This design was run with modified .lib files in place of the original ASAP7 PDK's. Gate delays, capacitances and power were changed (see the excerpt below), so these are not the results of the original ASAP7. The PDK's .lef, .gds and wire RC files are unchanged.

### src/rtl/mpc_types.sv
// Shared types for the multi-channel ROB retire controller.
//   NUM_CH     : number of issue channels
//   ch_id_t    : binary channel id
//   rr_ptr_t   : round-robin pointer
//   mpc_cfg_t  : block configuration (robWidth -> per-channel ROB depth 2**robWidth)
//   ch_inc()   : next channel, modulo NUM_CH
package mpc_types;

    localparam int NUM_CH = 3;

    typedef logic [1:0] ch_id_t;
    typedef logic [1:0] rr_ptr_t;

    typedef struct packed {
        logic [7:0] robWidth;
    } mpc_cfg_t;

    function automatic ch_id_t ch_inc(input ch_id_t ch);
        return (ch == ch_id_t'(NUM_CH - 1)) ? ch_id_t'(0) : ch + ch_id_t'(1);
    endfunction

endpackage

### src/rtl/ns_gnrl_dfflr.sv
// Generic flop with load enable, async active-low reset to zero.
//   clk, rst_n : clock / async reset
//   lden       : load enable
//   dnxt       : next value (taken when lden)
//   qout       : registered value
module ns_gnrl_dfflr #(
    parameter int DW = 1
) (
    input  logic          clk,
    input  logic          rst_n,
    input  logic          lden,
    input  logic [DW-1:0] dnxt,
    output logic [DW-1:0] qout
);
    always_ff @(posedge clk or negedge rst_n) begin
        if (!rst_n)    qout <= '0;
        else if (lden) qout <= dnxt;
    end
endmodule

### src/rtl/ns_gnrl_dffr.sv
// Generic flop, async active-low reset to zero, loads every cycle.
//   clk, rst_n : clock / async reset
//   dnxt       : next value
//   qout       : registered value
module ns_gnrl_dffr #(
    parameter int DW = 1
) (
    input  logic          clk,
    input  logic          rst_n,
    input  logic [DW-1:0] dnxt,
    output logic [DW-1:0] qout
);
    always_ff @(posedge clk or negedge rst_n) begin
        if (!rst_n) qout <= '0;
        else        qout <= dnxt;
    end
endmodule

### src/rtl/rob_chnl_tracker.sv
// Per-channel ROB tracking: allocated/done bitmaps, retire head and occupancy.
// All enables arrive pre-qualified by the top (illegal updates never reach here).
//   alloc_en/alloc_id : mark an entry allocated
//   done_en/done_id   : mark an entry completed
//   ret_en            : retire the head entry (clear bits, advance head)
//   alloc_bm, done_bm : registered bitmaps (used by the top for legality checks)
//   head, count       : retire pointer and occupancy
//   eligible          : head entry is allocated and done
module rob_chnl_tracker #(
    parameter int          IW = 2,
    parameter int unsigned D  = 4
) (
    input  logic                 clk,
    input  logic                 rst_n,
    input  logic                 alloc_en,
    input  logic [IW-1:0]        alloc_id,
    input  logic                 done_en,
    input  logic [IW-1:0]        done_id,
    input  logic                 ret_en,
    output logic [(1<<IW)-1:0]   alloc_bm,
    output logic [(1<<IW)-1:0]   done_bm,
    output logic [IW-1:0]        head,
    output logic [IW:0]          count,
    output logic                 eligible
);
    localparam int BM = 1 << IW;
    localparam int CW = IW + 1;

    logic [BM-1:0] alloc_nxt, done_nxt;
    logic [IW-1:0] head_nxt;
    logic [CW-1:0] count_nxt;

    // Set and clear never hit the same bit: a set on an allocated/done entry
    // (including the retiring head) is rejected upstream.
    always_comb begin
        alloc_nxt = alloc_bm;
        done_nxt  = done_bm;
        if (alloc_en) alloc_nxt[alloc_id] = 1'b1;
        if (done_en)  done_nxt[done_id]   = 1'b1;
        if (ret_en) begin
            alloc_nxt[head] = 1'b0;
            done_nxt[head]  = 1'b0;
        end
    end

    // D need not equal 2**IW (degenerate configs), so wrap explicitly.
    assign head_nxt  = (head == IW'(D - 1)) ? '0 : head + IW'(1);
    assign count_nxt = alloc_en ? count + CW'(1) : count - CW'(1);

    ns_gnrl_dffr  #(.DW(BM)) u_alloc (.clk(clk), .rst_n(rst_n), .dnxt(alloc_nxt), .qout(alloc_bm));
    ns_gnrl_dffr  #(.DW(BM)) u_done  (.clk(clk), .rst_n(rst_n), .dnxt(done_nxt),  .qout(done_bm));
    ns_gnrl_dfflr #(.DW(IW)) u_head  (.clk(clk), .rst_n(rst_n), .lden(ret_en),
                                      .dnxt(head_nxt), .qout(head));
    // Simultaneous alloc + retire leaves the count unchanged.
    ns_gnrl_dfflr #(.DW(CW)) u_count (.clk(clk), .rst_n(rst_n), .lden(alloc_en ^ ret_en),
                                      .dnxt(count_nxt), .qout(count));

    assign eligible = alloc_bm[head] & done_bm[head];

endmodule

### src/rtl/rob_retire_ctrl.sv
// In-order retire controller for three independent per-channel ROBs.
// Tracks allocation/completion per channel and retires each channel's head
// in order, arbitrating round-robin across channels.
//   clk, rst_n                          : clock / async active-low reset
//   u_valid, u_channel_1hot_id, u_rob_id : issue (allocation) request
//   u_ready                             : per-channel not-full
//   c_valid, c_channel_id, c_rob_id     : completion report
//   d_valid, d_ready, d_channel_id, d_rob_id : retire handshake
//   err                                 : registered one-cycle protocol-violation pulse
module rob_retire_ctrl
    import mpc_types::*;
#(
    parameter mpc_cfg_t Cfg        = '0,
    parameter type      robWidth_t = logic
) (
    input  logic       clk,
    input  logic       rst_n,
    input  logic       u_valid,
    input  logic [2:0] u_channel_1hot_id,
    input  robWidth_t  u_rob_id,
    output logic [2:0] u_ready,
    input  logic       c_valid,
    input  logic [1:0] c_channel_id,
    input  robWidth_t  c_rob_id,
    output logic       d_valid,
    input  logic       d_ready,
    output logic [1:0] d_channel_id,
    output robWidth_t  d_rob_id,
    output logic       err
);
    localparam int          IW = $bits(robWidth_t);
    localparam int unsigned D  = 1 << Cfg.robWidth;
    localparam int          BM = 1 << IW;
    localparam int          CW = IW + 1;

    logic [NUM_CH-1:0][BM-1:0] alloc_bm, done_bm;
    logic [NUM_CH-1:0][IW-1:0] head;
    logic [NUM_CH-1:0][CW-1:0] count;
    logic [NUM_CH-1:0]         eligible, alloc_en, alloc_bad, done_en, ret_en;

    logic [IW-1:0] u_id, c_id;
    logic          u_1hot, c_bad, err_nxt, hs;
    rr_ptr_t       rr_q;
    ch_id_t        scan, pick_ch, grant_ch, lock_ch_q;
    logic          pick_vld, lock_q;

    assign u_id   = u_rob_id;
    assign c_id   = c_rob_id;
    assign u_1hot = $onehot(u_channel_1hot_id);
    assign hs     = d_valid & d_ready;

    for (genvar i = 0; i < NUM_CH; i++) begin : g_ch
        assign u_ready[i] = count[i] < CW'(D);

        // Allocation into a full channel or onto a live entry is dropped.
        assign alloc_bad[i] = u_valid & u_1hot & u_channel_1hot_id[i]
                            & (~u_ready[i] | alloc_bm[i][u_id]);
        assign alloc_en[i]  = u_valid & u_1hot & u_channel_1hot_id[i] & ~alloc_bad[i];

        // A completion to the retiring head finds done=1 and is rejected here.
        assign done_en[i] = c_valid & (c_channel_id == ch_id_t'(i))
                          & alloc_bm[i][c_id] & ~done_bm[i][c_id];

        assign ret_en[i] = hs & (grant_ch == ch_id_t'(i));

        rob_chnl_tracker #(.IW(IW), .D(D)) u_trk (
            .clk      (clk),
            .rst_n    (rst_n),
            .alloc_en (alloc_en[i]),
            .alloc_id (u_id),
            .done_en  (done_en[i]),
            .done_id  (c_id),
            .ret_en   (ret_en[i]),
            .alloc_bm (alloc_bm[i]),
            .done_bm  (done_bm[i]),
            .head     (head[i]),
            .count    (count[i]),
            .eligible (eligible[i])
        );
    end

    // Any valid completion that did not land (bad channel, unallocated, or
    // already done) is a violation.
    assign c_bad   = c_valid & ~(|done_en);
    assign err_nxt = (u_valid & ~u_1hot) | (|alloc_bad) | c_bad;

    ns_gnrl_dffr #(.DW(1)) u_err (.clk(clk), .rst_n(rst_n), .dnxt(err_nxt), .qout(err));

    // Round-robin scan starting at rr_q.
    always_comb begin
        pick_vld = 1'b0;
        pick_ch  = '0;
        scan     = rr_q;
        for (int k = 0; k < NUM_CH; k++) begin
            if (!pick_vld && eligible[scan]) begin
                pick_vld = 1'b1;
                pick_ch  = scan;
            end
            scan = ch_inc(scan);
        end
    end

    // Once offered, a grant is frozen until accepted. Channels becoming
    // eligible during a stall could otherwise steal the grant, since an
    // eligible head stays eligible until it retires.
    assign grant_ch = lock_q ? lock_ch_q : pick_ch;

    ns_gnrl_dffr #(.DW(1)) u_lock (.clk(clk), .rst_n(rst_n),
                                   .dnxt(d_valid & ~d_ready), .qout(lock_q));
    ns_gnrl_dffr #(.DW(2)) u_lock_ch (.clk(clk), .rst_n(rst_n),
                                      .dnxt(grant_ch), .qout(lock_ch_q));
    ns_gnrl_dfflr #(.DW(2)) u_rr (.clk(clk), .rst_n(rst_n), .lden(hs),
                                  .dnxt(ch_inc(grant_ch)), .qout(rr_q));

    assign d_valid      = |eligible;
    assign d_channel_id = grant_ch;
    assign d_rob_id     = robWidth_t'(head[grant_ch]);

endmodule

### config.mk
export PLATFORM = asap7
export DESIGN_NAME = rob_retire_ctrl
export DESIGN_NICKNAME = d
export VERILOG_FILES = /design/src/rtl/mpc_types.sv /design/src/rtl/ns_gnrl_dfflr.sv /design/src/rtl/ns_gnrl_dffr.sv /design/src/rtl/rob_chnl_tracker.sv /design/src/rtl/rob_retire_ctrl.sv
export SDC_FILE = /design/constraint.sdc
export NUM_CORES = 1
export LEC_CHECK = 0
export ABC_AREA = 1
export BUFFER_PORTS_ARGS = -buffer_cell BUFx3_ASAP7_75t_R
export CORE_MARGIN = 1.5
export CORE_UTILIZATION = 55
export CORNER = TC
export DETAILED_ROUTE_END_ITERATION = 8
export HOLD_SLACK_MARGIN = 8.0
export PLACE_DENSITY = 0.77
export REMOVE_ABC_BUFFERS = 1
export SLEW_MARGIN = 20
export SYNTH_ARGS = -nofsm -noshare
export SYNTH_HDL_FRONTEND = slang
export SYNTH_SLANG_ARGS = --single-unit
export TC_NLDM_LIB_FILES = /design/modified/asap7sc7p5t_AO_RVT_TT_nldm_211120.lib /design/modified/asap7sc7p5t_INVBUF_RVT_TT_nldm_220122.lib /design/modified/asap7sc7p5t_OA_RVT_TT_nldm_211120.lib /design/modified/asap7sc7p5t_SIMPLE_RVT_TT_nldm_211120.lib /design/modified/asap7sc7p5t_SEQ_RVT_TT_nldm_220123.lib
### constraint.sdc
# times in ps, capacitances in fF
create_clock -name clk -period 465 [get_ports clk]
set_input_delay 46.5 -clock clk [delete_from_list [all_inputs] [get_ports clk]]
set_output_delay 46.5 -clock clk [all_outputs]
set_load 2 [all_outputs]
### asap7_excerpts/config.mk
# From asap7/config.mk (excerpt)
# A value set with ?= is a default, which the design's own settings replace.
export DONT_USE_CELLS          = *x1p*_ASAP7* *xp*_ASAP7*
export DONT_USE_CELLS          += SDF* ICG*
export PLACE_DENSITY ?= 0.60
export MIN_ROUTING_LAYER       ?= M2
export MIN_CLK_ROUTING_LAYER   ?= M4
export MAX_ROUTING_LAYER       ?= M7
### asap7_excerpts/tech.lef
# From asap7/lef/asap7_tech_1x_201209.lef (excerpt)
LAYER M1
  TYPE ROUTING ;
  DIRECTION VERTICAL ;
  PITCH 0.036 ;
  WIDTH 0.018 ;
END M1
LAYER M2
  TYPE ROUTING ;
  DIRECTION HORIZONTAL ;
  WIDTH 0.018 ;
  PITCH 0.045 0.036 ;
END M2
LAYER M3
  TYPE ROUTING ;
  DIRECTION VERTICAL ;
  PITCH 0.036 ;
  WIDTH 0.018 ;
END M3
LAYER M4
  TYPE ROUTING ;
  DIRECTION HORIZONTAL ;
  PITCH 0.048 ;
  WIDTH 0.024 ;
END M4
LAYER M5
  TYPE ROUTING ;
  DIRECTION VERTICAL ;
  PITCH 0.048 ;
  WIDTH 0.024 ;
END M5
LAYER M6
  TYPE ROUTING ;
  DIRECTION HORIZONTAL ;
  PITCH 0.064 ;
  WIDTH 0.032 ;
END M6
LAYER M7
  TYPE ROUTING ;
  DIRECTION VERTICAL ;
  PITCH 0.064 ;
  WIDTH 0.032 ;
  TYPE ROUTING ;
  DIRECTION VERTICAL ;
END M7
# From asap7/lef/asap7sc7p5t_28_R_1x_220121a.lef (excerpt)
SITE asap7sc7p5t
  CLASS CORE ;
  SIZE 0.054 BY 0.270 ;
END asap7sc7p5t
### asap7_excerpts/setRC.tcl
# From asap7/setRC.tcl (excerpt)
# Resistance in kohm and capacitance in fF, per um of wire. Final timing uses extracted values instead.
set_layer_rc -layer M2 -resistance 4.62311E-02 -capacitance 1.84542E-01
set_layer_rc -layer M3 -resistance 3.63251E-02 -capacitance 1.53955E-01
set_layer_rc -layer M4 -resistance 2.03083E-02 -capacitance 1.89434E-01
set_layer_rc -layer M5 -resistance 1.93005E-02 -capacitance 1.71593E-01
set_layer_rc -layer M6 -resistance 1.18619E-02 -capacitance 1.76146E-01
set_layer_rc -layer M7 -resistance 1.25311E-02 -capacitance 1.47030E-01
set_wire_rc -signal -resistance 3.23151E-02 -capacitance 1.73323E-01
set_wire_rc -clock -resistance 5.13971E-02 -capacitance 1.44549E-01
### asap7_excerpts/modified/cells.lib
/* Modified .lib (not the original ASAP7 values) */
/* An excerpt, not the whole library; the values are the modified ones that the flow read. It holds,
   for a selection of cell families, the type with the most instances after synthesis. Some cells of
   the worst setup path after layout are included. Delay tables are given for some arcs of that
   path, cut to the rows and columns near its slews and loads. Of an arc's conditions, only those
   that set its delay on the path are kept. Further tables are examples, with their first few index
   points only. All files have the units and conditions of the first. Other cells, attributes and
   tables are omitted. */
/* /design/modified/asap7sc7p5t_AO_RVT_TT_nldm_211120.lib (modified) */
library (asap7sc7p5t_AO_RVT_TT_nldm_211120) {
  delay_model : table_lookup;
  capacitive_load_unit (1,ff);
  leakage_power_unit : "1pW";
  time_unit : "1ps";
  voltage_unit : "1V";
  input_threshold_pct_fall : 50;
  input_threshold_pct_rise : 50;
  nom_voltage : 0.7;
  output_threshold_pct_fall : 50;
  output_threshold_pct_rise : 50;
  slew_lower_threshold_pct_fall : 10;
  slew_lower_threshold_pct_rise : 10;
  slew_upper_threshold_pct_fall : 90;
  slew_upper_threshold_pct_rise : 90;
  lu_table_template (delay_template_7x7_x1) {
    variable_1 : input_net_transition;
    variable_2 : total_output_net_capacitance;
  }
  cell (AO21x1_ASAP7_75t_R) {
    area : 0.08748;
    leakage_power () {
      value : 105.56;
    }
    pin (Y) {
      direction : output;
      function : "(A1 * A2) + (B)";
      max_capacitance : 46.08;
      timing () {
        related_pin : "A1";
        timing_sense : positive_unate;
        timing_type : combinational;
        cell_rise (delay_template_7x7_x1) {
          index_1 ("5, 10");
          index_2 ("0.72, 1.44, 2.88");
          values ( \
            "16.8285, 20.1315, 26.1334", \
            "17.9467, 21.2481, 27.2445" \
          );
        }
      }
    }
    pin (A1) {
      direction : input;
      capacitance : 0.45038;
    }
    pin (A2) {
      direction : input;
      capacitance : 0.461716;
    }
    pin (B) {
      direction : input;
      capacitance : 0.462297;
    }
  }
}
/* /design/modified/asap7sc7p5t_INVBUF_RVT_TT_nldm_220122.lib (modified) */
library (asap7sc7p5t_INVBUF_RVT_TT_nldm_211120) {
  lu_table_template (delay_template_7x7_x1) {
    variable_1 : input_net_transition;
    variable_2 : total_output_net_capacitance;
  }
  power_lut_template (power_template_7x7_x1) {
    variable_1 : input_transition_time;
    variable_2 : total_output_net_capacitance;
  }
  cell (BUFx3_ASAP7_75t_R) {
    area : 0.08748;
    pin (Y) {
      direction : output;
      function : "A";
      max_capacitance : 92.16;
      timing () {
        related_pin : "A";
        timing_sense : positive_unate;
        timing_type : combinational;
        cell_rise (delay_template_7x7_x1) {
          index_1 ("20, 40, 80, 160");
          index_2 ("1.44, 2.88, 5.76");
          values ( \
            "14.2795, 15.9394, 18.8727", \
            "17.939, 19.6483, 22.6306", \
            "22.8783, 24.6807, 27.6907", \
            "29.3614, 31.376, 34.5549" \
          );
        }
      }
    }
    pin (A) {
      direction : input;
      capacitance : 0.755508;
    }
  }
  cell (BUFx6f_ASAP7_75t_R) {
    area : 0.1458;
    leakage_power () {
      value : 372.438;
    }
    pin (Y) {
      direction : output;
      function : "A";
      max_capacitance : 184.32;
    }
    pin (A) {
      direction : input;
      capacitance : 1.44344;
    }
  }
  cell (INVx1_ASAP7_75t_R) {
    area : 0.04374;
    leakage_power () {
      value : 50.6472;
    }
    pin (Y) {
      direction : output;
      function : "!A";
      max_capacitance : 46.08;
      internal_power () {
        related_pin : "A";
        rise_power (power_template_7x7_x1) {
          index_1 ("5, 10, 20");
          index_2 ("0.72, 1.44, 2.88");
          values ( \
            "0.0875347, 0.089825, 0.0913723", \
            "0.0836906, 0.0858514, 0.086513", \
            "0.0823428, 0.0837086, 0.0864238" \
          );
        }
      }
    }
    pin (A) {
      direction : input;
      capacitance : 0.489743;
    }
  }
  cell (INVx2_ASAP7_75t_R) {
    area : 0.05832;
    pin (Y) {
      direction : output;
      function : "!A";
      max_capacitance : 92.16;
      timing () {
        related_pin : "A";
        timing_sense : negative_unate;
        timing_type : combinational;
        cell_rise (delay_template_7x7_x1) {
          index_1 ("10, 20");
          index_2 ("1.44, 2.88");
          values ( \
            "8.03097, 10.8518", \
            "10.7386, 14.3746" \
          );
        }
      }
    }
    pin (A) {
      direction : input;
      capacitance : 0.94232;
    }
  }
}
/* /design/modified/asap7sc7p5t_OA_RVT_TT_nldm_211120.lib (modified) */
library (asap7sc7p5t_OA_RVT_TT_nldm_211120) {
  lu_table_template (delay_template_7x7_x1) {
    variable_1 : input_net_transition;
    variable_2 : total_output_net_capacitance;
  }
  cell (OAI21x1_ASAP7_75t_R) {
    area : 0.11664;
    leakage_power () {
      value : 137.283;
    }
    pin (Y) {
      direction : output;
      function : "(!A1 * !A2) + (!B)";
      max_capacitance : 46.08;
      timing () {
        related_pin : "B";
        timing_sense : negative_unate;
        timing_type : combinational;
        when : "(!A1 * A2)";
        cell_fall (delay_template_7x7_x1) {
          index_1 ("10, 20");
          index_2 ("0.72, 1.44");
          values ( \
            "7.65602, 9.26835", \
            "9.68604, 11.7049" \
          );
        }
      }
    }
    pin (A1) {
      direction : input;
      capacitance : 1.22364;
    }
    pin (A2) {
      direction : input;
      capacitance : 1.04775;
    }
    pin (B) {
      direction : input;
      capacitance : 1.37576;
    }
  }
}
/* /design/modified/asap7sc7p5t_SIMPLE_RVT_TT_nldm_211120.lib (modified) */
library (asap7sc7p5t_SIMPLE_RVT_TT_nldm_211120) {
  lu_table_template (delay_template_7x7_x1) {
    variable_1 : input_net_transition;
    variable_2 : total_output_net_capacitance;
  }
  power_lut_template (power_template_7x7_x1) {
    variable_1 : input_transition_time;
    variable_2 : total_output_net_capacitance;
  }
  cell (AND3x1_ASAP7_75t_R) {
    area : 0.08748;
    leakage_power () {
      value : 99.7524;
    }
    pin (Y) {
      direction : output;
      function : "(A * B * C)";
      max_capacitance : 46.08;
      timing () {
        related_pin : "A";
        timing_sense : positive_unate;
        timing_type : combinational;
        cell_rise (delay_template_7x7_x1) {
          index_1 ("5, 10, 20");
          index_2 ("0.72, 1.44, 2.88");
          values ( \
            "16.2084, 19.0073, 23.7941", \
            "17.1673, 20.0012, 24.733", \
            "19.2882, 22.0407, 26.8191" \
          );
        }
      }
    }
    pin (A) {
      direction : input;
      capacitance : 0.583857;
    }
    pin (B) {
      direction : input;
      capacitance : 0.547485;
    }
    pin (C) {
      direction : input;
      capacitance : 0.546767;
    }
  }
  cell (NAND2x1_ASAP7_75t_R) {
    area : 0.08748;
    leakage_power () {
      value : 59.3031;
    }
    pin (Y) {
      direction : output;
      function : "(!A) + (!B)";
      max_capacitance : 46.08;
    }
    pin (A) {
      direction : input;
      capacitance : 0.841656;
    }
    pin (B) {
      direction : input;
      capacitance : 0.841781;
    }
  }
  cell (NAND2x2_ASAP7_75t_R) {
    area : 0.1458;
    pin (Y) {
      direction : output;
      function : "(!A) + (!B)";
      max_capacitance : 92.16;
      timing () {
        related_pin : "A";
        timing_sense : negative_unate;
        timing_type : combinational;
        cell_rise (delay_template_7x7_x1) {
          index_1 ("40, 80");
          index_2 ("2.88, 5.76, 11.52");
          values ( \
            "25.2834, 32.0861, 43.7188", \
            "34.6813, 43.8463, 58.3173" \
          );
        }
      }
    }
    pin (A) {
      direction : input;
      capacitance : 1.63374;
    }
    pin (B) {
      direction : input;
      capacitance : 1.73359;
    }
  }
  cell (NOR2x1_ASAP7_75t_R) {
    area : 0.08748;
    leakage_power () {
      value : 70.574;
    }
    pin (Y) {
      direction : output;
      function : "(!A * !B)";
      max_capacitance : 46.08;
      internal_power () {
        related_pin : "B";
        rise_power (power_template_7x7_x1) {
          index_1 ("5, 10, 20");
          index_2 ("0.72, 1.44");
          values ( \
            "0.209835, 0.213947", \
            "0.203182, 0.20951", \
            "0.198614, 0.201986" \
          );
        }
      }
    }
    pin (A) {
      direction : input;
      capacitance : 0.86117;
    }
    pin (B) {
      direction : input;
      capacitance : 0.874775;
    }
  }
  cell (NOR3x1_ASAP7_75t_R) {
    area : 0.16038;
    pin (Y) {
      direction : output;
      function : "(!A * !B * !C)";
      max_capacitance : 46.08;
      timing () {
        related_pin : "A";
        timing_sense : negative_unate;
        timing_type : combinational;
        cell_rise (delay_template_7x7_x1) {
          index_1 ("5, 10, 20, 40");
          index_2 ("0.72, 1.44");
          values ( \
            "6.23108, 8.26275", \
            "7.14687, 9.23488", \
            "8.77669, 11.1779", \
            "10.9664, 13.9496" \
          );
        }
      }
    }
    pin (A) {
      direction : input;
      capacitance : 1.13162;
    }
    pin (B) {
      direction : input;
      capacitance : 1.09926;
    }
    pin (C) {
      direction : input;
      capacitance : 1.06227;
    }
  }
  cell (OR4x1_ASAP7_75t_R) {
    area : 0.10206;
    leakage_power () {
      value : 67.5084;
    }
    pin (Y) {
      direction : output;
      function : "(A) + (B) + (C) + (D)";
      max_capacitance : 46.08;
      timing () {
        related_pin : "A";
        timing_sense : positive_unate;
        timing_type : combinational;
        cell_rise (delay_template_7x7_x1) {
          index_1 ("5, 10");
          index_2 ("0.72, 1.44");
          values ( \
            "10.9322, 13.4154", \
            "12.305, 14.7765" \
          );
        }
      }
    }
    pin (A) {
      direction : input;
      capacitance : 0.536558;
    }
    pin (B) {
      direction : input;
      capacitance : 0.496669;
    }
    pin (C) {
      direction : input;
      capacitance : 0.492999;
    }
    pin (D) {
      direction : input;
      capacitance : 0.510509;
    }
  }
  cell (TIEHIx1_ASAP7_75t_R) {
    area : 0.04374;
    leakage_power () {
      value : 0.517331;
    }
    pin (H) {
      direction : output;
      function : "1";
    }
  }
  cell (XOR2x2_ASAP7_75t_R) {
    area : 0.16038;
    leakage_power () {
      value : 198.615;
    }
    pin (Y) {
      direction : output;
      function : "(A * !B) + (!A * B)";
      max_capacitance : 92.16;
      timing () {
        related_pin : "A";
        timing_sense : positive_unate;
        timing_type : combinational;
        when : "!B";
        cell_rise (delay_template_7x7_x1) {
          index_1 ("5, 10");
          index_2 ("1.44, 2.88, 5.76");
          values ( \
            "17.022, 19.9089, 24.8565", \
            "17.9134, 20.7983, 25.7458" \
          );
        }
      }
    }
    pin (A) {
      direction : input;
      capacitance : 0.773503;
    }
    pin (B) {
      direction : input;
      capacitance : 0.816506;
    }
  }
}
/* /design/modified/asap7sc7p5t_SEQ_RVT_TT_nldm_220123.lib (modified) */
library (asap7sc7p5t_SEQ_RVT_TT_nldm_220123) {
  lu_table_template (delay_template_7x7) {
    variable_1 : input_net_transition;
    variable_2 : total_output_net_capacitance;
  }
  power_lut_template (passive_power_template_7x1) {
    variable_1 : input_transition_time;
  }
  cell (DFFASRHQNx1_ASAP7_75t_R) {
    area : 0.37908;
    leakage_power () {
      value : 132.735;
    }
    pin (QN) {
      direction : output;
      function : "IQN";
      max_capacitance : 46.08;
      timing () {
        related_pin : "CLK";
        timing_sense : non_unate;
        timing_type : rising_edge;
        cell_fall (delay_template_7x7) {
          index_1 ("20, 40");
          index_2 ("2.88, 5.76, 11.52, 23.04");
          values ( \
            "43.3837, 51.4426, 64.4154, 87.6798", \
            "46.7843, 54.8456, 67.8276, 91.074" \
          );
        }
      }
    }
    pin (CLK) {
      direction : input;
      capacitance : 0.55085;
      internal_power () {
        when : "(!D * !RESETN * !SETN * !QN)";
        rise_power (passive_power_template_7x1) {
          index_1 ("5, 10, 20");
          values ( \
            "0.18157, 0.179593, 0.176275" \
          );
        }
      }
    }
    pin (D) {
      direction : input;
      capacitance : 0.668398;
    }
    pin (RESETN) {
      direction : input;
      capacitance : 0.88035;
    }
    pin (SETN) {
      direction : input;
      capacitance : 1.28455;
    }
    ff (IQN,IQNN) {
      clear : "!SETN";
      clocked_on : "CLK";
      next_state : "!D";
      preset : "!RESETN";
    }
  }
}
The following results are with the modified .lib, not the original.
======== Word-level counts from Yosys, hierarchy flattened ========
Index checks and enable logic that the tools add are counted.
operators by class
  $add $sub $neg .......................... 14
  order comparisons ....................... 17
  equal/unequal tests ..................... 7
  muxes and demuxes ....................... 75
  bitwise logic cells ..................... 64
  reduce and logical (&&, ||, !) cells .... 14
operators by type and width
  kind                                                        number
  two-way mux 1 bit                                           44
  two-way mux 2 bit                                           22
  bitwise AND 1 bit                                           29
  adder 2 x 1 -> 2 bit, second input constant                 6
  bitwise AND 2 bit                                           6
  less-than comparator 2 x 3 -> 1 bit, second input constant  4
  NOT 1 bit                                                   12
  bitwise OR 2 bit                                            6
  less-than comparator 1 x 2 -> 1 bit, second input constant  5
  OR reduction 3 bit                                          3
  binary-select mux 1 bit (select 2 bit)                      4
  == test 2 bit, second input constant                        4
  logical AND 1 bit                                           7
  == test 2 x 1 -> 1 bit, second input constant               3
  less-than comparator 2 x 1 -> 1 bit, second input constant  3
  NOT 2 bit                                                   3
  subtractor 2 x 1 -> 2 bit, second input constant            3
  demux 1 bit (select 1 bit)                                  5
  >= comparator 1 bit, second input constant                  5
  bitwise OR 1 bit                                            5
  logical NOT 2 bit                                           2
  adder 1 bit, second input constant                          3
  bitwise XOR 1 bit                                           3
  adder 1 x 1 -> 2 bit                                        1
  other kinds (2)                                             3
storage, ports and cells
  bits in registers ....................... 27
  input port bits ......................... 12
  output and inout bits ................... 8
  logic and storage cells ................. 207

======== Longest topological paths before layout ========
  depth after elaboration ................. 16
  mapped depth ............................ 14
  mapped depth without buffers ............ 13

======== Hierarchy ========
A second synthesis with hierarchy kept.
second synthesis, totals
  cells, all modules ...................... 306
  area total of the unflattened synthesis .. 35.007 um^2
modules (own cells, without submodules)
  module                                     times used  cells each  area each (um^2)  sequential area each (um^2)
  rob_retire_ctrl                            1           115         10.498            0.000
  rob_chnl_tracker                           3           27          2.406             0.000
  ns_gnrl_dffr (g_ch[0].u_trk.u_alloc ...)   7           5           0.977             0.758
  ns_gnrl_dfflr (g_ch[0].u_trk.u_count ...)  4           12          1.648             0.758
  ns_gnrl_dfflr (g_ch[0].u_trk.u_head ...)   3           7           0.948             0.379
  ns_gnrl_dffr (u_err ...)                   2           3           0.510             0.379

======== Least setup slack after synthesis ========
Ideal clock, no wire load.
  path kind ............................... reg2reg
  start ................................... register g_ch[2].u_trk.u_alloc.qout[0]
  end ..................................... register g_ch[1].u_trk.u_count.qout[0]
  setup time .............................. 11.1 ps
  data arrival time ....................... 221.3 ps
  data required time ...................... 453.9 ps
  setup slack ............................. 232.7 ps
  stages on the path, launching flop included .. 11
  path buffers ............................ 0
  period minus slack after synthesis ...... 232.3 ps
  cell sequence ........................... DFFASRHQNx1 > NOR2x1 > AOI21x1 > NOR3x1 > NOR3x1 > NOR2x1 > OAI21x1 > NOR3x2 > XOR2x2 > NOR2x1 > NOR2x2
on the way
  word-level cells in the longest chain between the ends .. 16
  elaborated cells between the ends (all ways) .. 24
  those cells by class .................... eq/ne: 1; mux: 14; bitwise: 4; reduce/logical: 5
RTL lines
  element                                                    RTL line                text
  from (decl)                                                ns_gnrl_dffr.sv:11      output logic [DW-1:0] qout
  from (signal assigned)                                     ns_gnrl_dffr.sv:15      else qout <= dnxt;
  two-way mux 1 bit (implied by the code) (*) (2 in series)  rob_chnl_tracker.sv:58  assign eligible = alloc_bm[head] & done_bm[head];
  bitwise AND 1 bit (*)                                      rob_chnl_tracker.sv:58
  binary-select mux 1 bit (select 2 bit)                     rob_retire_ctrl.sv:95   if (!pick_vld && eligible[scan]) begin
  two-way mux 1 bit (implied by the code)                    rob_retire_ctrl.sv:95
  two-way mux 1 bit                                          rob_retire_ctrl.sv:95
  logical NOT 1 bit                                          rob_retire_ctrl.sv:95
  logical AND 1 bit                                          rob_retire_ctrl.sv:95
  two-way mux 1 bit                                          rob_retire_ctrl.sv:95
  logical NOT 1 bit                                          rob_retire_ctrl.sv:95
  logical AND 1 bit                                          rob_retire_ctrl.sv:95
  two-way mux 2 bit (*)                                      rob_retire_ctrl.sv:95
  two-way mux 2 bit (*)                                      rob_retire_ctrl.sv:106  assign grant_ch = lock_q ? lock_ch_q : pick_ch;
  named net d_channel_id[1]                                  rob_retire_ctrl.sv:27   output logic [1:0] d_channel_id,
  == test 2 x 1 -> 1 bit (*)                                 rob_retire_ctrl.sv:64   assign ret_en[i] = hs & (grant_ch == ch_id_t'(i));
  bitwise AND 1 bit (*)                                      rob_retire_ctrl.sv:64
  bitwise XOR 1 bit (*)                                      rob_chnl_tracker.sv:55  ns_gnrl_dfflr #(.DW(CW)) u_count (.clk(clk), .rst_n(rst_n), .lden(alloc_en ^ ret_en),
  to (signal assigned)                                       ns_gnrl_dfflr.sv:17     else if (lden) qout <= dnxt;
  to (decl)                                                  ns_gnrl_dfflr.sv:13     output logic [DW-1:0] qout
The timed path passes the listed nets; every way through them passes the cells marked *. The select of a mux whose other input is x is not followed.
A chain may end at the register's enable or synchronous reset.

======== Worst setup path in the final report ========
  start ................................... register u_rr.qout[1]
  end ..................................... output d_channel_id[1]
on the way
  word-level cells in the longest chain between the ends .. 10
  elaborated cells between the ends (all ways) .. 22
  those cells by class .................... add/sub: 2; eq/ne: 2; mux: 14; reduce/logical: 4
RTL lines
  element                                                       RTL line
  from (decl)                                                   ns_gnrl_dfflr.sv:13
  from (signal assigned)                                        ns_gnrl_dfflr.sv:17
  branches (longest 8 deep; another with adder 2 x 1 -> 2 bit)  -
  two-way mux 2 bit (*)                                         rob_retire_ctrl.sv:95
  two-way mux 2 bit (*)                                         rob_retire_ctrl.sv:106
  to (decl)                                                     rob_retire_ctrl.sv:27
Every way passes the cells marked *. The select of a mux whose other input is x is not followed.

======== Cells and area after synthesis, for the excerpt's cell types ========
cells by type
  cell              number  total area (um^2)
  NOR2x1            45      3.937
  INVx1             40      1.750
  DFFASRHQNx1       24      9.098
  OAI21x1           14      1.633
  NOR3x1            13      2.085
  AO21x1            12      1.050
  NAND2x1           8       0.700
  AND3x1            7       0.612
  XOR2x2            4       0.642
  INVx2             3       0.175
  BUFx6f            2       0.292
  NAND2x2           1       0.146
  OR4x1             1       0.102
  TIEHIx1           1       0.044
  other types (16)  34      4.272
  all cells         209     26.536

======== Slew, load and delay along the final worst setup path ========
Loads are pin plus wire capacitance. Wire resistance can move a delay away from a plain table lookup.
launch
  path kind ............................... reg2out
  clock arrival at the launching flip-flop .. 35.9 ps
arc by arc
  cell         arc        edge in and out  wire delay to the input (ps)  input slew (ps)  load (fF)  arc delay (ps)
  DFFASRHQNx1  CLK to QN  rise to fall     0.0                           32.2             8.10       58.4
  NAND2x2      A to Y     fall to rise     1.0                           45.2             6.04       33.9
  NOR2x1       B to Y     rise to fall     1.0                           39.9             2.34       16.0
  INVx2        A to Y     fall to rise     0.2                           17.7             1.47       10.1
  OAI21x1      B to Y     rise to fall     0.1                           11.0             1.33       9.2
  NOR3x1       A to Y     fall to rise     0.1                           11.0             1.07       8.3
  NOR2x1       B to Y     rise to fall     0.1                           12.4             2.15       10.0
  OAI21x1      A1 to Y    fall to rise     0.2                           17.9             7.39       31.1
  BUFx3        A to Y     rise to rise     0.5                           56.8             2.45       21.1
end of the path
  data arrival time ....................... 237.7 ps
  data required time ...................... 418.5 ps
  setup slack ............................. 180.8 ps

The following results are with the modified .lib, not the original.
==> impl_metrics.csv <==
group,metric,value,unit
status,run_status,"completed",
synthesis,synth_cells,209,
cells_and_area,synthToLayoutAreaGrowth,15.1,%
detailed_routing,initialDrtViolationCount,43,
place,placed_area,30.1,µm²
critical_path,reg2reg_from,"u_rr.qout[1]",
synthesis,synth_top_area_share,34.3,%
clocking,cts_tree,"done",
place,hpwl,359,µm
cells_and_area,multi_input_area,15.0,µm²
clocking,cts_resized,0,
global_route,use_m3,11.0,%
die,placementRows,25,
detailed_routing,m2Wirelength,168,µm
sta,drv_slew,0,
global_route,overflow,0,
power,internal-power,170,µW
critical_path,endpoint_kind,"primary output",
detailed_routing,drt_first_pass_iters,3,
power,ir_drop,2.90,mV
synthesis,ys_ff_latch,24,
detailed_routing,wirelength,428,µm
synthesis,syn_area,26.5,µm²
power,p_leak,0.0157,µW
synthesis,yosysTopAreaCell,"DFFASRHQNx1",
power,power_frac_clock,9.2,%
synthesis,synthArstFlopShare,100,%
job,max-cap-violations,0,
worst_hold_path,min_to,"u_lock.qout",
detailed_routing,wl_m3,214,µm
detailed_routing,vias,1773,
critical_path,crit_path_cell_trace,"NAND2x2 -> NOR2x1 -> INVx2 -> OAI21x1 -> NOR3x1 -> NOR2x1 -> OAI21x1 -> BUFx3",
sta,period_needed,284,ps
clocking,numClockSinks,24,
clocking,postCtsSetupBuffers,0,
global_route,grt_max_degree,25,
critical_path,cpPeakStageDelay,58,ps
detailed_routing,vias_per_cell,5.91,
clocking,insertion_delay,37,ps
clocking,cts_buffer_depth,2,
synthesis,yosysSeqAreaShare,34.3,%
cells_and_area,drive_gt1_share,20.0,%
synthesis,synthFlopType,"DFFASRHQNx1",
worst_hold_path,min_from,"d_ready",
detailed_routing,drt-wirelength-per-cell,1.43,µm
global_route,grt_pass1_wl,727,µm
die,dieHeight,9.95,µm
critical_path,cp_slowest_cell,"DFFASRHQNx1",
power,net-switching-power,181,µW
clocking,clock-root-buffer,"BUFx2",
sta,setup_viol,0,
synthesis,ys_warn_count,1,
critical_path,timing.rr.end,"g_ch[1].u_trk.u_count.qout[0]",
critical_path,rr_worst_depth,11,
global_route,use_m2,13.2,%
critical_path,crit_type,"reg2out",
sta,worstMarginPinSlew,62.6,ps
detailed_routing,ant_nets,0,
critical_path,critPathRequiredTime,419,ps
critical_path,worstPathMaxFanout,7,
place,placement.io_buffers,18,
synthesis,avgSynthCellArea,0.127,µm²
clocking,hold_buffers,0,
power,p_per_area,11500,mW/mm²
power,p_sw_share,51.5,%
global_route,first_global_vias,1627,
detailed_routing,wl_m4,33,µm
sta,hold_viol,0,
clocking,cts.clk_slew.worst_paths,34,ps
cells_and_area,layout.area.seq,9.10,µm²
cells_and_area,nets,263,
clocking,cts_made_buffers,3,
place,dp_slack,210,ps
global_route,grtUsageTotal,5.57,%
sta,layout_setup_ws,181,ps
critical_path,start_kind,"flip-flop",
critical_path,crit_arrival,238,ps
die,initial_core_util,56.9,%
die,io_pins,20,
die,core,46.7,µm²
global_route,m4_usage,1.03,%
clocking,cts_htree_levels,1,
sta,rsz0062_at_grt,"no",
sta,skew,4.72,ps
die,die_x,9.95,µm
sta,maxSlewHeadroom,80.4,%
cells_and_area,fillers,281,
sta,fmax,3520,MHz
worst_hold_path,min_path_cells,2,
place,finalWeightedCongestion,0.539,
cells_and_area,antennaDiodeCount,0,
power,pwr-share-seq,26.0,%
detailed_routing,drt_drc_violations_left,0,
global_route,top_usage_layer,"M2",
die,die_area,98.9,µm²
power,comb_power_share,64.8,%
sta,finalSetupTns,0,ps
sta,fin_crit_sh,61.1,%
synthesis,synth_cell_types,30,
cells_and_area,design_area,30.5,µm²
worst_hold_path,worstHoldPathType,"in2reg",
synthesis,synth_area_leaders,"DFFASRHQNx1 (34%), NOR2x1 (15%), NOR3x1 (7.9%)",
critical_path,reg2reg_setup_slack,204,ps
flip-flops by register name (all words and copies together), names as in the netlist:
| register | count |
|---|---|
| g_ch.u_trk.u_alloc.qout | 6 |
| g_ch.u_trk.u_count.qout | 6 |
| g_ch.u_trk.u_done.qout | 6 |
| u_lock_ch.qout | 2 |
| u_rr.qout | 2 |
| u_err.qout | 1 |
| u_lock.qout | 1 |
worst max-delay path by stage:
stage            startpoint                             to  slack (ps)
5_1_grt        u_rr.qout[1]                d_channel_id[1]         172
4_1_cts        u_rr.qout[1]                d_channel_id[1]         184
6_report       u_rr.qout[1]                d_channel_id[1]         181
3_3_place_gp   u_rr.qout[0]  g_ch[1].u_trk.u_count.qout[0]         217
3_5_place_dp   u_rr.qout[1]  g_ch[1].u_trk.u_count.qout[0]         210
2_1_floorplan  u_rr.qout[0]  g_ch[1].u_trk.u_count.qout[0]         222
synth_stat cells, types with 3 or more instances:
library cell,number
DFFASRHQNx1,24
AND2x2,5
AO21x1,12
NOR3x1,13
AND3x1,7
OA21x2,4
XOR2x2,4
INVx2,3
AOI21x1,4
OAI21x1,14
NOR2x1,45
INVx1,40
NAND2x1,8
XNOR2x2,3
NAND3x1,3
worst max-delay path, delay by kind of cell (launching register included):
family,cells,cell delay (ps)
AND/OR/NAND/NOR,4,68
flip-flops,1,58
AO/OA/AOI/OAI,2,40
buffers and inverters,2,31
layer usage:
metal	share of wire, %	up-vias
M1	-	708
M2	39	959
M3	50	91
M4	7.7	15
M5	2.8	0
M6	0	0
M7	0	-
layout make-up:
class                   count  share of cell area (%)
clock buffers               4                    1.29
inverters                  43                    6.30
multi-input cells         136                    49.1
flip-flops and latches     24                    29.8
well taps                  50                    4.78
tie cells                  25                    3.58
repair buffers             18                    5.16
per-stage QoR:
step,util (%),hold WS (ps),power (µW),instances
floorplan,-,33.8,283,228
global placement,64.6,35.3,319,296
CTS,65.4,12.6,353,300
global route,65.4,11.0,367,300
finish,65.4,13.1,351,300
detailed placement,64.6,35.2,321,296
power by group through the flow:
stage	Combinational, µW	Clock, µW	Sequential [µW]
floorplan	194	0	89.1
global placement	226	0	92.1
detailed placement	228	0	92.8
CTS	229	32.6	91.4
global route	240	34.0	93.4
finish	227	32.2	91.3
placed cells by master (no fill, tap or decap), drive strengths merged:
cell       instances
AOI22              1
AND2               5
BUF               22
OAI21             14
NOR2              47
TIELO              1
AO21              13
XNOR2              3
OR3                1
NOR3              15
NAND3              3
OA211              2
NAND2              9
AND3               7
OA21               4
TIEHI             24
DFFASRHQN         24
AND4               1
OR4                1
XOR2               4
AOI21              4
INV               43
AND5               1
OA22               1
cells by family after synthesis:
kind of cell,count (synthesis),synth area share [%]
flops,24,34.3
simple gates,90,36.5
compound gates,39,15.8
xor+xnor,7,4.23
other cells,2,0.330
buf+inv,47,8.90
Note: power is estimated with default switching activity, not from simulation.
